<file path="config.mk">
export PLATFORM = ihp-sg13g2
export DESIGN_NAME = channel_unpack_flat
export DESIGN_NICKNAME = d
export VERILOG_FILES = /design/src/rtl/channel_unpack_if.sv /design/src/rtl/channel_unpack.sv /design/src/flat_wrapper.sv
export SDC_FILE = /design/constraint.sdc
export NUM_CORES = 1
export LEC_CHECK = 0
export ABC_AREA = 1
export BUFFER_PORTS_ARGS = -buffer_cell sg13g2_buf_2
export CORE_UTILIZATION = 35
export CTS_CLUSTER_DIAMETER = 120
export DETAILED_ROUTE_END_ITERATION = 8
export GPL_ROUTABILITY_DRIVEN = 0
export SYNTH_ARGS = -nofsm -noshare
export SYNTH_HDL_FRONTEND = slang
export SYNTH_SLANG_ARGS = --single-unit
</file>
<file path="constraint.sdc">
create_clock -name clk -period 1.48 [get_ports clk]
set_clock_uncertainty 0.2 [all_clocks]
set_input_delay 0.074 -clock clk [delete_from_list [all_inputs] [get_ports clk]]
set_output_delay 0.074 -clock clk [all_outputs]
set_load 0.02 [all_outputs]
</file>
<file path="src/rtl/channel_unpack_if.sv">
// channel_unpack_if: wide-in / narrow-out set/get stream bundle.
// slave = unpacker side, master = producer/consumer side.
interface channel_unpack_if #(
  parameter int WIDTH = 8,
  parameter int COUNT = 4
);
  logic [WIDTH*COUNT-1:0] in_dat;
  logic                   in_set;
  logic                   in_get;
  logic [WIDTH-1:0]       out_dat;
  logic                   out_set;
  logic                   out_last;
  logic                   out_get;

  modport master (
    output in_dat, in_set, out_get,
    input  in_get, out_dat, out_set, out_last
  );

  modport slave (
    input  in_dat, in_set, out_get,
    output in_get, out_dat, out_set, out_last
  );
endinterface

</file>
<file path="src/rtl/channel_unpack.sv">
// channel_unpack: splits one WIDTH*COUNT word into COUNT slices, LSB first.
// Ports: clk, rst (sync, active-high), bus (slave: in_* wide, out_* narrow).
module channel_unpack #(
  parameter int WIDTH = 8,
  parameter int COUNT = 4
) (
  input  logic             clk,
  input  logic             rst,
  channel_unpack_if.slave  bus
);
  localparam int CW = $clog2(COUNT);
  localparam int SW = WIDTH * (COUNT - 1);

  logic [SW-1:0]    r_sh;
  logic [CW-1:0]    r_cnt;
  logic [WIDTH-1:0] r_dat;
  logic             r_set;
  logic             r_last;

  logic w_free;
  logic w_load;
  logic w_accept;

  // Output slot is empty or emptying this edge.
  assign w_free   = !r_set || bus.out_get;
  assign w_load   = w_free && (r_cnt != '0);
  assign w_accept = w_free && (r_cnt == '0) && bus.in_set;

  assign bus.in_get   = !rst && (r_cnt == '0) && w_free;
  assign bus.out_dat  = r_dat;
  assign bus.out_set  = r_set;
  assign bus.out_last = r_last;

  always_ff @(posedge clk) begin
    if (rst) begin
      r_sh   <= '0;
      r_cnt  <= '0;
      r_dat  <= '0;
      r_set  <= 1'b0;
      r_last <= 1'b0;
    end else if (w_free) begin
      unique case (1'b1)
        w_load: begin
          r_dat  <= r_sh[WIDTH-1:0];
          r_sh   <= r_sh >> WIDTH;
          r_cnt  <= r_cnt - CW'(1);
          r_set  <= 1'b1;
          r_last <= (r_cnt == CW'(1));
        end
        w_accept: begin
          r_dat  <= bus.in_dat[WIDTH-1:0];
          r_sh   <= bus.in_dat[WIDTH*COUNT-1:WIDTH];
          r_cnt  <= CW'(COUNT - 1);
          r_set  <= 1'b1;
          r_last <= 1'b0;
        end
        default: begin
          // Nothing to present; out_dat keeps its last value.
          r_set  <= 1'b0;
          r_last <= 1'b0;
        end
      endcase
    end
  end
endmodule

</file>
<file path="src/flat_wrapper.sv">
// flat-port wrapper written by rule: the top's interface ports become plain ports
module channel_unpack_flat 
#(
  parameter int WIDTH = 8,
  parameter int COUNT = 4
)
  (clk, rst, bus_in_dat, bus_in_set, bus_out_get, bus_in_get, bus_out_dat, bus_out_set, bus_out_last);
  channel_unpack_if #(.WIDTH(WIDTH), .COUNT(COUNT)) bus_i ();
  input  logic clk;
  input  logic rst;
  input wire logic [$bits(bus_i.in_dat)-1:0] bus_in_dat;
  input wire logic [$bits(bus_i.in_set)-1:0] bus_in_set;
  input wire logic [$bits(bus_i.out_get)-1:0] bus_out_get;
  output wire logic [$bits(bus_i.in_get)-1:0] bus_in_get;
  output wire logic [$bits(bus_i.out_dat)-1:0] bus_out_dat;
  output wire logic [$bits(bus_i.out_set)-1:0] bus_out_set;
  output wire logic [$bits(bus_i.out_last)-1:0] bus_out_last;
  assign bus_i.in_dat = bus_in_dat;
  assign bus_i.in_set = bus_in_set;
  assign bus_i.out_get = bus_out_get;
  assign bus_in_get = bus_i.in_get;
  assign bus_out_dat = bus_i.out_dat;
  assign bus_out_set = bus_i.out_set;
  assign bus_out_last = bus_i.out_last;
  channel_unpack #(.WIDTH(WIDTH), .COUNT(COUNT)) u_core (.clk(clk), .rst(rst), .bus(bus_i));
endmodule
</file>
<file path="ihp-sg13g2_excerpts/config.mk">
# Some lines of ihp-sg13g2/config.mk
# The design's config.mk overrides what is set with ?=.
export DONT_USE_CELLS += \
sg13g2_lgcp_1 \
sg13g2_sighold \
sg13g2_slgcp_1 \
sg13g2_dfrbp_2
export IO_PLACER_V ?= Metal2
export IO_PLACER_H ?= Metal3
export MIN_ROUTING_LAYER    ?= Metal2
export MAX_ROUTING_LAYER    ?= Metal5
</file>
<file path="ihp-sg13g2_excerpts/tech.lef">
# Some lines of ihp-sg13g2/lef/sg13g2_tech.lef
LAYER Metal1
  TYPE ROUTING ;
  DIRECTION HORIZONTAL ;
  PITCH 0.42 ;
  WIDTH 0.16 ;
END Metal1
LAYER Metal2
  TYPE ROUTING ;
  DIRECTION VERTICAL ;
  PITCH 0.48 ;
  WIDTH 0.20 ;
END Metal2
LAYER Metal3
  TYPE ROUTING ;
  DIRECTION HORIZONTAL ;
  PITCH 0.42 ;
  WIDTH 0.20 ;
END Metal3
LAYER Metal4
  TYPE ROUTING ;
  DIRECTION VERTICAL ;
  PITCH 0.48 ;
  WIDTH 0.20 ;
END Metal4
LAYER Metal5
  TYPE ROUTING ;
  DIRECTION HORIZONTAL ;
  PITCH 0.42 ;
  WIDTH 0.20 ;
END Metal5
# Some lines of ihp-sg13g2/lef/sg13g2_stdcell.lef
SITE CoreSite
  CLASS CORE ;
  SIZE 0.48 BY 3.78 ;
END CoreSite
</file>
<file path="ihp-sg13g2_excerpts/setRC.tcl">
# Some lines of ihp-sg13g2/setRC.tcl
# kohm/um and pF/um, for estimates until the routed wires are extracted.
set_layer_rc -layer Metal2 -resistance 2.53519E-03 -capacitance 1.69121E-04
set_layer_rc -layer Metal3 -resistance 1.54329E-03 -capacitance 1.82832E-04
set_layer_rc -layer Metal4 -resistance 6.31424E-04 -capacitance 1.66454E-04
set_layer_rc -layer Metal5 -resistance 6.84051E-04 -capacitance 8.57431E-05
set_wire_rc -signal -resistance 2.07259E-03 -capacitance 1.73072E-04
set_wire_rc -clock -resistance 2.48603E-03 -capacitance 1.44812E-04
</file>
<file path="ihp-sg13g2_excerpts/cells.lib">
/* Parts of the Liberty data used for synthesis and timing (excerpt, values as in the source).
   Cells: for some kinds of gate, the type with the most total area after synthesis (run 1). It also
   covers part of the worst setup path after layout (run 1). Some of that path's arcs have their
   delay table, in full. Everything else is left out. */
/* ihp-sg13g2/lib/sg13g2_stdcell_typ_1p20V_25C.lib */
library (sg13g2_stdcell_typ_1p20V_25C) {
  delay_model : table_lookup;
  capacitive_load_unit (1,pf);
  leakage_power_unit : "1pW";
  time_unit : "1ns";
  voltage_unit : "1V";
  nom_temperature : 25;
  nom_voltage : 1.2;
  operating_conditions (sg13g2_stdcell_typ_1p20V_25C) {
    process : 1;
    temperature : 25;
    voltage : 1.2;
  }
  lu_table_template (TIMING_DELAY_7x7ds1) {
    variable_1 : input_net_transition;
    variable_2 : total_output_net_capacitance;
  }
  cell (sg13g2_buf_2) {
    area : 9.072;
    pin (X) {
      direction : "output";
      function : "A";
      timing () {
        related_pin : "A";
        timing_sense : positive_unate;
        timing_type : combinational;
        cell_rise (TIMING_DELAY_7x7ds1) {
          index_1 ("0.0186, 0.0966, 0.174, 0.3294, 0.6408, 1.263, 2.5074");
          index_2 ("0.001, 0.0468, 0.078, 0.1296, 0.216, 0.36, 0.6");
          values ( \
            "0.0560683, 0.126202, 0.169967, 0.241918, 0.362315, 0.562233, 0.895548", \
            "0.0935084, 0.164723, 0.20844, 0.280341, 0.400506, 0.601202, 0.934418", \
            "0.117733, 0.190429, 0.234213, 0.306203, 0.42641, 0.626761, 0.960431", \
            "0.152792, 0.229717, 0.272788, 0.344359, 0.46425, 0.664215, 0.997503", \
            "0.200937, 0.287749, 0.330368, 0.401223, 0.520785, 0.719891, 1.05289", \
            "0.26609, 0.368462, 0.411913, 0.48229, 0.601108, 0.800279, 1.13212", \
            "0.354724, 0.48041, 0.528316, 0.600564, 0.719995, 0.917843, 1.24889" \
          );
        }
      }
    }
    pin (A) {
      direction : "input";
      capacitance : 0.00261926;
      rise_capacitance : 0.002663;
      fall_capacitance : 0.00257552;
    }
  }
  cell (sg13g2_dfrbpq_1) {
    area : 48.9888;
    cell_leakage_power : 510.516;
    pin (Q) {
      direction : "output";
      function : "IQ";
    }
    pin (CLK) {
      direction : "input";
      capacitance : 0.00276968;
      rise_capacitance : 0.00296935;
      fall_capacitance : 0.00253673;
    }
    pin (D) {
      direction : "input";
      capacitance : 0.00141962;
      rise_capacitance : 0.00140953;
      fall_capacitance : 0.00142972;
    }
    pin (RESET_B) {
      direction : "input";
      capacitance : 0.00508666;
      rise_capacitance : 0.00509659;
      fall_capacitance : 0.00507838;
    }
    ff (IQ,IQN) {
      clear : "RESET_B'";
      clocked_on : "CLK";
      next_state : "D";
    }
  }
  cell (sg13g2_inv_2) {
    area : 7.2576;
    pin (Y) {
      direction : "output";
      function : "!(A)";
      timing () {
        related_pin : "A";
        timing_sense : negative_unate;
        timing_type : combinational;
        cell_fall (TIMING_DELAY_7x7ds1) {
          index_1 ("0.0186, 0.0966, 0.174, 0.3294, 0.6408, 1.263, 2.5074");
          index_2 ("0.001, 0.0468, 0.078, 0.1296, 0.216, 0.36, 0.6");
          values ( \
            "0.0173028, 0.0716669, 0.106156, 0.163123, 0.258475, 0.417396, 0.68226", \
            "0.0342181, 0.117249, 0.15504, 0.213225, 0.308645, 0.46743, 0.732307", \
            "0.0429622, 0.15119, 0.195612, 0.259395, 0.357625, 0.516723, 0.781222", \
            "0.0539328, 0.201876, 0.259013, 0.336465, 0.4471, 0.613105, 0.878538", \
            "0.0687964, 0.27678, 0.354385, 0.456963, 0.594909, 0.787725, 1.07158", \
            "0.0883517, 0.380479, 0.491683, 0.632519, 0.819937, 1.06572, 1.40555", \
            "0.113438, 0.515765, 0.676644, 0.88139, 1.14059, 1.48104, 1.92428" \
          );
        }
      }
    }
    pin (A) {
      direction : "input";
      capacitance : 0.00567488;
      rise_capacitance : 0.0057764;
      fall_capacitance : 0.00557335;
    }
  }
  cell (sg13g2_nand2_1) {
    area : 7.2576;
    cell_leakage_power : 81.2456;
    pin (Y) {
      direction : "output";
      function : "!(A*B)";
    }
    pin (A) {
      direction : "input";
      capacitance : 0.00288593;
      rise_capacitance : 0.00292764;
      fall_capacitance : 0.00284422;
    }
    pin (B) {
      direction : "input";
      capacitance : 0.00297812;
      rise_capacitance : 0.00309603;
      fall_capacitance : 0.0028602;
    }
  }
  cell (sg13g2_nor2_2) {
    area : 10.8864;
    pin (Y) {
      direction : "output";
      function : "!(A+B)";
      timing () {
        related_pin : "B";
        timing_sense : negative_unate;
        timing_type : combinational;
        cell_rise (TIMING_DELAY_7x7ds1) {
          index_1 ("0.0186, 0.0966, 0.174, 0.3294, 0.6408, 1.263, 2.5074");
          index_2 ("0.001, 0.0234, 0.039, 0.0648, 0.108, 0.18, 0.3");
          values ( \
            "0.0310609, 0.0993172, 0.144975, 0.219761, 0.344584, 0.552478, 0.899323", \
            "0.0515849, 0.133242, 0.179925, 0.255235, 0.380412, 0.588677, 0.935714", \
            "0.062146, 0.161613, 0.212425, 0.289809, 0.415365, 0.623506, 0.970105", \
            "0.0767924, 0.204997, 0.266687, 0.354271, 0.486423, 0.696637, 1.04305", \
            "0.0960221, 0.26652, 0.346924, 0.456857, 0.612191, 0.839146, 1.19266", \
            "0.121341, 0.34647, 0.454533, 0.599503, 0.797765, 1.07213, 1.46405", \
            "0.153764, 0.45101, 0.594452, 0.790402, 1.05603, 1.41106, 1.90204" \
          );
        }
      }
    }
    pin (A) {
      direction : "input";
      capacitance : 0.00580332;
      rise_capacitance : 0.0057576;
      fall_capacitance : 0.00584904;
    }
    pin (B) {
      direction : "input";
      capacitance : 0.00560432;
      rise_capacitance : 0.00575112;
      fall_capacitance : 0.00545751;
    }
  }
  cell (sg13g2_nor2b_1) {
    area : 9.072;
    cell_leakage_power : 130.258;
    pin (Y) {
      direction : "output";
      function : "!(A+!B_N)";
    }
    pin (A) {
      direction : "input";
      capacitance : 0.00292348;
      rise_capacitance : 0.00299738;
      fall_capacitance : 0.00284958;
    }
    pin (B_N) {
      direction : "input";
      capacitance : 0.00226593;
      rise_capacitance : 0.00229613;
      fall_capacitance : 0.00223574;
    }
  }
}
</file>
# ---- Use of the excerpt's cells after synthesis (run 1)
# cell n total_area_um2
set synth_cells_by_type {}
lappend synth_cells_by_type {dfrbpq_1 36 1763.6}
lappend synth_cells_by_type {nand2_1 54 391.9}
lappend synth_cells_by_type {nor2b_1 28 254.0}
lappend synth_cells_by_type {buf_2 8 72.6}
lappend synth_cells_by_type {nor2_2 2 21.8}
lappend synth_cells_by_type {inv_2 2 14.5}
lappend synth_cells_by_type {{other types (11)} 130 1222.6}
lappend synth_cells_by_type {{all cells} 260 3741.0}

# ---- Worst setup path after layout (run 1), arc by arc
# Loads are pin plus wire capacitance. Wire resistance can move a delay away from a plain table lookup.
dict set report layout_path_start {
  path_type {input to register}
  input_arrival_ns 0.0740
}
# cell pins edge_in_out wire_delay_in_ns input_transition_ns load_cap_pF arc_delay_ns
set layout_path_arcs {}
lappend layout_path_arcs {dlygate4sd3_1 {A to X} {rise to rise} 0.0000 0.0000 0.0035 0.3441}
lappend layout_path_arcs {buf_2 {A to X} {rise to rise} 0.0000 0.0364 0.0064 0.0729}
lappend layout_path_arcs {inv_2 {A to Y} {rise to fall} 0.0000 0.0256 0.0060 0.0250}
lappend layout_path_arcs {nand2_2 {A to Y} {fall to rise} 0.0000 0.0161 0.0356 0.0691}
lappend layout_path_arcs {nand2_2 {A to Y} {rise to fall} 0.0004 0.0854 0.0144 0.0802}
lappend layout_path_arcs {nor2_2 {B to Y} {fall to rise} 0.0000 0.0628 0.0270 0.1291}
lappend layout_path_arcs {buf_1 {A to X} {rise to rise} 0.0003 0.1279 0.0540 0.2422}
lappend layout_path_arcs {nand2_2 {A to Y} {rise to fall} 0.0016 0.2244 0.0034 0.0738}
lappend layout_path_arcs {nor2b_1 {B_N to Y} {fall to fall} 0.0000 0.0547 0.0077 0.0906}
lappend layout_path_arcs {nor2b_2 {A to Y} {fall to rise} 0.0001 0.0371 0.0057 0.0500}
dict set report layout_path_end {
  arrival_time_ns 1.2537
  required_ns 1.3818
  slack_ns 0.1280
}

==> impl_metrics.toml, run 1 <==
[outcome]
status = "completed"

[final_layout]
drive_gt1_share_pct = 26.5
diodes = 0
fin_util_pct = 50.8
finalNonFillerCells = 396
layout.nets = 430
area_growth_syn_to_layout_pct = 37.0
num-fill-cells = 630
fin_area_um2 = 5130

[yosys]
yosysSeqAreaShare_pct = 47.1
ys_ff_latch = 36
syn_inst = 260
netlist_area_um2 = 3740
syn_area_per_cell_um2 = 14.4
synthFlopType = "dfrbpq_1"
synth_cell_type_count = 17
synth_warnings = 1

[sta]
finalHoldViolations = 0
finalSetupTns_ns = 0
setup_slack_ns = 0.128
setup_violations = 0
max_freq_mhz = 740
tightest_slew_ns = 0.241
slew_headroom_pct = 90.4
slew_violations = 0
period_minus_slack_ns = 1.35
finalCritPeriodShare_pct = 91.3
drv_fanout = 0
rsz0062_at_grt = "no"

[hold_path]
hold_path_class = "in2reg"
hold_path_depth = 5

[setup_path]
endpoint_kind = "register"
slowest_stage = "dlygate4sd3_1"
ff2ff_path_depth = 7
slowest_delay_ns = 0.34
critPathKind = "in2reg"
cp.arrival_ns = 1.25
path_max_fanout = 8
crit_path_start_kind = "input pin"
crit_top_cell = "nand2_2"
required_ns = 1.38
path_cells = "dlygate4sd3_1 -> buf_2 -> inv_2 -> nand2_2 -> nand2_2 -> nor2_2 -> buf_1 -> nand2_2 -> nor2b_1 -> nor2b_2"

[routing]
detail-route-antenna-nets = 0
drc = 0
routed_via_density = 4.62
drt-initial-drc-count = 47
avgRoutedWirePerCell_um = 18.4
firstDrtPassIters = 4
wirelength_um = 7290
vias = 1829

[global_routing]
grt_pass1_wl_um = 11800
grt-ovfl-total = 0
grt_max_degree = 9
antenna_found_initial = 0
track_usage_pct = 5.46
grt_pass1_vias = 1971

[die]
die_h_um = 138
core_area_um2 = 10100
fp-row-count = 26
initial_core_util_pct = 37.1
num_io_pins = 47
taps = 0
fp.dieArea_um2 = 19200
die-width_um = 138

[place]
hpwlAfterDp_um = 5390
pre_cts_ws_ns = 0.215
io_buffers = 46
place_area_um2 = 4400
placed_cells = 348

[flow_run]
drv_cap = 0

[clock_network]
cts-root-buf = "buf_4"
cts_buffers = 9
cts_tree = "done"
clock_sinks = 36
cts.path.max_buffers = 2
clk_latency_ns = 0.22
htreeDepth = 3
cts.clk_slew.worst_paths_ns = 0.04

[pwr]
p_leak_nw = 333
vdd_drop_max_uv = 3870
power.density_nw_per_um2 = 494
## critical path, delay by kind of cell
kind          cells  cell delay [ns]
buf+inv           4             0.67
simple gates      6             0.49
## cell usage in the layout (no fill, tap or decap), types with 3 or more instances in the layout
master and n:
nor2b_2 20, buf_1 21, nand2_2 25, nor2_1 10, a22oi_1 8, tiehi 36, dfrbpq_1 36, a21oi_1 26
buf_4 9, o21ai_1 3, nor2b_1 28, buf_2 47, dlygate4sd3_1 35, inv_1 33, nand2_1 54
## layout make-up
class                           count  area [um2]  area share, %
Sequential cell                    36        1760           34.4
Multi-Input combinational cell    177        1630           31.7
Timing Repair Buffer              103        1150           22.4
Tie cell                           36         261           5.10
Inverter                           31         172           3.36
Clock buffer                        9         131           2.55
Clock inverter                      4        21.8          0.425
## Yosys cell counts, types with 3 or more instances
cell      instances  share of area [%]
inv_1            29                4.2
a22oi_1           8                2.3
nor2b_1          28                6.8
nor2b_2          20                6.8
dfrbpq_1         36                 47
a21oi_1          26                6.3
buf_1             4               0.78
buf_8             3                1.9
o21ai_1           3               0.73
nor2_1           10                1.9
nand2_2          25                7.3
nand2_1          54                 10
buf_2             8                1.9
## metal layers
layer   wire length (um)  GRT usage (%)
Metal5                 0              0
Metal4                53              0
Metal3              3170           8.52
Metal2              4070           14.0
## state kept, by name, summed over array words and instances, names as in the netlist
signal / count
u_core.bus.out_dat: 8
u_core.r_cnt: 2
u_core.bus.out_last: 1
u_core.r_sh: 24
u_core.bus.out_set: 1
## logic make-up after synthesis
group           after synthesis  share of synthesized area, %
flops                        36                          47.1
simple gates                140                          34.1
compound gates               37                          9.35
buf+inv                      46                          9.22
other cells                   1                         0.194
## where the power goes
group	total [mW]	switching, mW	internal [mW]
registers	1.51	0.0383	1.47
logic	0.565	0.290	0.275
clock network	0.464	0.233	0.231
## what timing repair did
| action | CTS | global route |
|---|---|---|
| hold endpoints to repair | 35 | 0 |
| resized for setup | 0 | 0 |
| hold buffers | 35 | 0 |
| setup buffers | 0 | 0 |
## stage by stage
stage | power [mW] | hold slack (ns)
4_1_cts | 2.56 | 0.00980
6_report | 2.53 | 0.0315
2_1_floorplan | 1.90 | -0.00266
3_5_place_dp | 2.03 | 0.0683
5_1_grt | 2.68 | 0.0582
3_3_place_gp | 2.02 | 0.0650
## final timing paths
path,end,start,slack (ns)
setup / recovery,u_core.bus.out_dat[7]$_SDFFE_PP0P_,bus_out_get,0.13
hold / removal,u_core.bus.out_set$_SDFFE_PP0P_,bus_in_set,0.03
setup reg to reg,u_core.bus.out_dat[7]$_SDFFE_PP0P_,u_core.r_cnt[0]$_SDFFE_PP0P_,0.19
hold reg to reg,u_core.r_cnt[0]$_SDFFE_PP0P_,u_core.r_cnt[0]$_SDFFE_PP0P_,0.13
Power figures use the tool's default switching activity.
==> run 2: changes to the inputs <==
--- a/config.mk
+++ b/config.mk
@@ -8,8 +8,11 @@
 export ABC_AREA = 1
 export BUFFER_PORTS_ARGS = -buffer_cell sg13g2_buf_2
+export CELL_PAD_IN_SITES_DETAIL_PLACEMENT = 1
+export CELL_PAD_IN_SITES_GLOBAL_PLACEMENT = 1
 export CORE_UTILIZATION = 35
 export CTS_CLUSTER_DIAMETER = 120
 export DETAILED_ROUTE_END_ITERATION = 8
 export GPL_ROUTABILITY_DRIVEN = 0
+export PLACE_DENSITY_LB_ADDON = 0.1
 export SYNTH_ARGS = -nofsm -noshare
 export SYNTH_HDL_FRONTEND = slang
--- a/constraint.sdc
+++ b/constraint.sdc
@@ -3,3 +3,3 @@
 set_input_delay 0.074 -clock clk [delete_from_list [all_inputs] [get_ports clk]]
 set_output_delay 0.074 -clock clk [all_outputs]
-set_load 0.02 [all_outputs]
+set_load 0.1 [all_outputs]
==> run 2 against run 1 <==
Critical path depth unchanged. Combinational power rose by 23%. Routed wire length increased by 8.1%. Largest power group unchanged.
==> impl_metrics.toml, run 2 (same netlist as run 1, synthesis figures left out) <==
[place]
hpwlAfterDp_um = 5870
placed_cells = 350
io_buffers = 46

[sta]
finalCritPeriodShare_pct = 91.2
period_minus_slack_ns = 1.35
finalSetupTns_ns = 0
slew_headroom_pct = 91.2
finalHoldViolations = 0
slew_violations = 0
rsz0062_at_grt = "no"
max_freq_mhz = 741
setup_violations = 0
drv_fanout = 0
tightest_slew_ns = 0.222
hold_ws_ns = 0.0312

[pwr]
sequentialPowerShare_pct = 56.1
p_int_mw = 1.98
p_leak_nw = 299
total_power_mw = 2.68
power.switching_mw = 0.702
sw_frac_of_total_pct = 26.2
vdd_drop_max_uv = 4120
power.share.clock_pct = 18.0
power.density_nw_per_um2 = 520
combPwrFrac_pct = 25.9

[routing]
avgRoutedWirePerCell_um = 19.8
wl_metal2_um = 4670
drt-initial-drc-count = 75
wl_metal3_um = 3160
drc = 0
wirelength_um = 7880
vias = 1859
metal4_length_um = 49
firstDrtPassIters = 4
routed_via_density = 4.67
detail-route-antenna-nets = 0

[final_layout]
area_growth_syn_to_layout_pct = 37.7
largest_reg_flops = 24
layout_commonest_cell = "nand2_1"
num-fill-cells = 739
fin_util_pct = 51.0
layout.nets = 432
regMostFlops = "u_core.r_sh"
final_cell_mix = "nand2_1, buf_2, dfrbpq_1, tiehi, dlygate4sd3_1"
diodes = 0
drive_gt1_share_pct = 27.6
finalNonFillerCells = 398

[clock_network]
clock_sinks = 36
cts_buffers = 9
cts.clk_slew.worst_paths_ns = 0.04
cts-root-buf = "buf_4"
cts.path.max_buffers = 2
clk_latency_ns = 0.23
htreeDepth = 3
cts_tree = "done"

[setup_path]
critPathBufInv = 4
slowest_stage = "dlygate4sd3_1"
path_cells = "dlygate4sd3_1 -> buf_2 -> inv_2 -> nand2_2 -> nand2_2 -> nor2_2 -> buf_2 -> nand2_2 -> nor2b_1 -> nor2b_2"
required_ns = 1.39
crit_top_cell = "nand2_2"
crit_path_start_kind = "input pin"
critPathKind = "in2reg"
slowest_delay_ns = 0.35
path_max_fanout = 8
rr_startpoint = "u_core.r_cnt[1]$_SDFFE_PP0P_"
endpoint_kind = "register"
cp.arrival_ns = 1.26
cp-startpoint = "bus_out_get"
crit_family = "buffers and inverters"

[outcome]
status = "completed"

[die]
initial_core_util_pct = 37.1
fp-row-count = 26
die-width_um = 138
fp.dieArea_um2 = 19200
die_h_um = 138
taps = 0
core_area_um2 = 10100
num_io_pins = 47

[hold_path]
hold_path_class = "in2reg"
hp-start = "bus_in_set"

[global_routing]
antenna_found_initial = 0
grt-ovfl-total = 0
grt_use_metal2_pct = 16.8
busiest_layer = "Metal2"
grt_pass1_vias = 2101
use_metal3_pct = 8.54
grt_pass1_wl_um = 13000
grt_util_metal4_pct = 0
grt_max_degree = 9
track_usage_pct = 6.08

[flow_run]
drv_cap = 0
run 2: changes by cell type in the layout (fill, tap and decap cells not counted), sizes merged:
cell	change
buf	+2
run 2: power groups by stage:
stage / clock network (mW) / logic, mW / registers, mW
after floorplan: 0 / 0.380 / 1.64
final: 0.483 / 0.695 / 1.50
after global placement: 0 / 0.635 / 1.52
after global routing: 0.553 / 0.766 / 1.51
after CTS: 0.507 / 0.702 / 1.50
after detailed placement: 0 / 0.641 / 1.52
run 2: worst register-to-register path: stages, from the launching register on:
cell      delay (ns)
dfrbpq_1        0.20
nor2_2          0.09
nand2_2         0.09
nor2_2          0.17
buf_2           0.21
nand2_2         0.06
nor2b_1         0.08
nor2b_2         0.04
run 2: per-stage QoR:
step | setup slack, ns | area, um2
after floorplan | 0.0933 | 4000
after global placement | 0.214 | 4430
after detailed placement | 0.150 | 4430
after CTS | 0.0521 | 5150
after global routing | 0.0479 | 5150
final | 0.130 | 5150
run 2: path summary, 6_finish.rpt:
kind                                           to  slack, ns  cells past startpoint
setup / recovery      u_core.r_sh[0]$_SDFFE_PP0P_       0.13                     10
hold / removal    u_core.bus.out_set$_SDFFE_PP0P_       0.03                      5
setup reg to reg      u_core.r_sh[0]$_SDFFE_PP0P_       0.20                      7
hold reg to reg      u_core.r_sh[22]$_SDFFE_PP0P_       0.13                      2
run 2: final cells by class:
cell class / count / area [um2] / share of cell area [%]
Tie cell: 36 / 261 / 5.07
Sequential cell: 36 / 1760 / 34.2
Inverter: 31 / 172 / 3.35
Clock buffer: 9 / 131 / 2.54
Multi-Input combinational cell: 177 / 1630 / 31.6
Clock inverter: 4 / 21.8 / 0.423
Timing Repair Buffer: 105 / 1170 / 22.8
run 2: layer usage:
metal   part of all wire (%)  up-vias
Metal5                     0        -
Metal4                  0.62        0
Metal3                    40        8
Metal2                    59      795
Metal1                     -     1056
run 2: timing repair:
action                     in CTS  in global routing
setup buffers                   0                  0
resized for setup               0                  1
hold endpoints to repair       36                  0
hold buffers                   35                  0
setup endpoints to repair       0                  1
==> run 3: changes to the inputs <==
- ABC_AREA: 1 -> unset
==> run 3 against run 2 <==
Sequential share of layout area rose by 1.1 points. Synthesized area shrank 3.0%. Flip-flop and latch count is the same. Sequential power decreased by 3%.
==> impl_metrics.toml, run 3 <==
[yosys]
synth.largest_area_cell = "dfrbpq_1"
synth_warnings = 1
ys_top_cells_by_area = "dfrbpq_1, mux2_1, a221oi_1"
yosysSeqAreaShare_pct = 48.6
synth_cell_type_count = 23
ys_ff_latch = 36
synth_top_area_share_pct = 48.6
netlist_area_um2 = 3630
syn_inst = 203
synth.most_common_cell = "dfrbpq_1"
synthFlopType = "dfrbpq_1"
synth_common_cells = "dfrbpq_1, inv_1, nor2b_1"
syn_area_per_cell_um2 = 17.9

[setup_path]
path_max_fanout = 8
reg2reg_setup_slack_ns = 0.18
critPathKind = "reg2reg"
slowest_delay_ns = 0.25
ff2ff_path_depth = 4
slowest_stage = "dfrbpq_1"
regToRegEndpoint = "u_core.r_sh[12]$_SDFFE_PP0P_"
cp.arrival_ns = 1.18
endpoint_kind = "register"
critPathBufInv = 1
crit_path_start_kind = "register"
path_cells = "nor2_2 -> buf_4 -> mux2_1 -> a221oi_1"
cp-startpoint = "u_core.r_cnt[0]$_SDFFE_PP0P_"
rr_startpoint = "u_core.r_cnt[0]$_SDFFE_PP0P_"
crit_family = "flip-flops"
required_ns = 1.36

[routing]
vias = 1714
drt-initial-drc-count = 71
wl_metal3_um = 3160
wl_metal2_um = 4400
wirelength_um = 7640
drc = 0
avgRoutedWirePerCell_um = 22.5
firstDrtPassIters = 4
detail-route-antenna-nets = 0
routed_via_density = 5.06
metal4_length_um = 81

[final_layout]
final_cell_mix = "buf_2, inv_1, tiehi, dlygate4sd3_1, dfrbpq_1"
multi_input_area_um2 = 1430
diodes = 0
fin_area_um2 = 5000
layout_commonest_cell = "buf_2"
area_growth_syn_to_layout_pct = 37.6
finalNonFillerCells = 339
layout.nets = 370
drive_gt1_share_pct = 19.2
register_area_um2 = 1770
largest_reg_flops = 24
num-fill-cells = 681
regMostFlops = "u_core.r_sh"

[sta]
hold_ws_ns = 0.105
rsz0062_at_grt = "no"
slew_headroom_pct = 90.2
setup_slack_ns = 0.185
setup_violations = 0
drv_fanout = 0
finalHoldViolations = 0
slew_violations = 0
finalCritPeriodShare_pct = 87.5
tightest_slew_ns = 0.246
max_freq_mhz = 772
period_minus_slack_ns = 1.30
finalSetupTns_ns = 0

[global_routing]
grt-ovfl-total = 0
grt_pass1_vias = 1961
antenna_found_initial = 0
track_usage_pct = 5.84
grt_max_degree = 9
grt_pass1_wl_um = 12400

[hold_path]
hp-start = "u_core.r_sh[16]$_SDFFE_PP0P_"
hold_path_depth = 2
hold_path_class = "reg2reg"
hold_end = "u_core.r_sh[16]$_SDFFE_PP0P_"

[place]
placed_cells = 288
pre_cts_ws_ns = 0.169
place_area_um2 = 4250
io_buffers = 46
hpwlAfterDp_um = 5680

[pwr]
vdd_drop_max_uv = 3070
p_leak_nw = 313
power.density_nw_per_um2 = 502

[die]
die-width_um = 137
num_io_pins = 47
initial_core_util_pct = 36.5
core_area_um2 = 9950
taps = 0
die_h_um = 137
fp-row-count = 26
fp.dieArea_um2 = 18700

[clock_network]
clk_latency_ns = 0.23
cts-root-buf = "buf_4"
clock_sinks = 36
cts_tree = "done"
cts-resized-gates = 0
cts.path.max_buffers = 2
htreeDepth = 3
postCtsSetupRepairBufs = 0
cts.clk_slew.worst_paths_ns = 0.04
cts_buffers = 9

[outcome]
status = "completed"

[flow_run]
drv_cap = 0
## run 3: cell count changes in the layout (fill, tap and decap cells not counted), sizes merged, moves of 2 or more
cell	delta
buf	+3
mux2	+24
nand2	-77
nor4	+2
nand4	+8
a21oi	-15
o21ai	+6
nor2	-9
a221oi	+24
nor2b	-23
a22oi	-8
## run 3: cell type report
type                    count  area share, %
clock inverters             4          0.436
tie cells                  36           5.23
flip-flops and latches     36           35.3
clock buffers              12           3.05
repair buffers            105           23.9
inverters                  32           3.49
multi-input cells         114           28.5
## run 3: worst max path at each step
| stage | to | slack, ns | depth (start not counted) |
|---|---|---|---|
| detailed placement | u_core.r_sh[3]$_SDFFE_PP0P_ | 0.17 | 4 |
| CTS | u_core.r_sh[3]$_SDFFE_PP0P_ | 0.16 | 4 |
| global route | u_core.r_sh[3]$_SDFFE_PP0P_ | 0.08 | 4 |
| floorplan | bus_in_get | -0.04 | 3 |
| global placement | u_core.r_sh[3]$_SDFFE_PP0P_ | 0.22 | 4 |
| finish | u_core.r_sh[12]$_SDFFE_PP0P_ | 0.18 | 4 |
## run 3: worst min-delay path: stages (launching register included)
cell	delay, ns
dfrbpq_1	0.18
o21ai_1	0.04
a21oi_1	0.05
## run 3: report_power, final
| part | internal [mW] | total [mW] | switching (mW) |
|---|---|---|---|
| Clock | 0.254 | 0.504 | 0.250 |
| Sequential | 1.44 | 1.46 | 0.0255 |
| Combinational | 0.243 | 0.541 | 0.297 |
## run 3: kinds of logic after synthesis
family                 after synthesis  synth area share, %
other                                1                0.200
AND/OR/NAND/NOR                     46                 12.3
buffers and inverters               52                 12.3
multiplexers                        24                 12.0
flip-flops                          36                 48.6
AO/OA/AOI/OAI                       44                 14.6
## run 3: per-stage QoR
stage	utilization (%)	power [mW]
after floorplan	-	1.88
after global placement	42.7	1.96
after detailed placement	42.7	1.97
after CTS	50.2	2.54
after global routing	50.2	2.62
final	50.2	2.51
## run 3: layer usage
layer	track usage, %	up-vias	part of all wire [%]
Metal5	0	-	0
Metal4	0	0	1.1
Metal3	8.24	9	41
Metal2	16.2	736	58
Metal1	-	969	-
## run 3: timing repair
item / in CTS / in global routing
endpoints found under the setup margin: 0 / 0
endpoints found under the hold margin: 35 / 0
hold buffers: 35 / 0
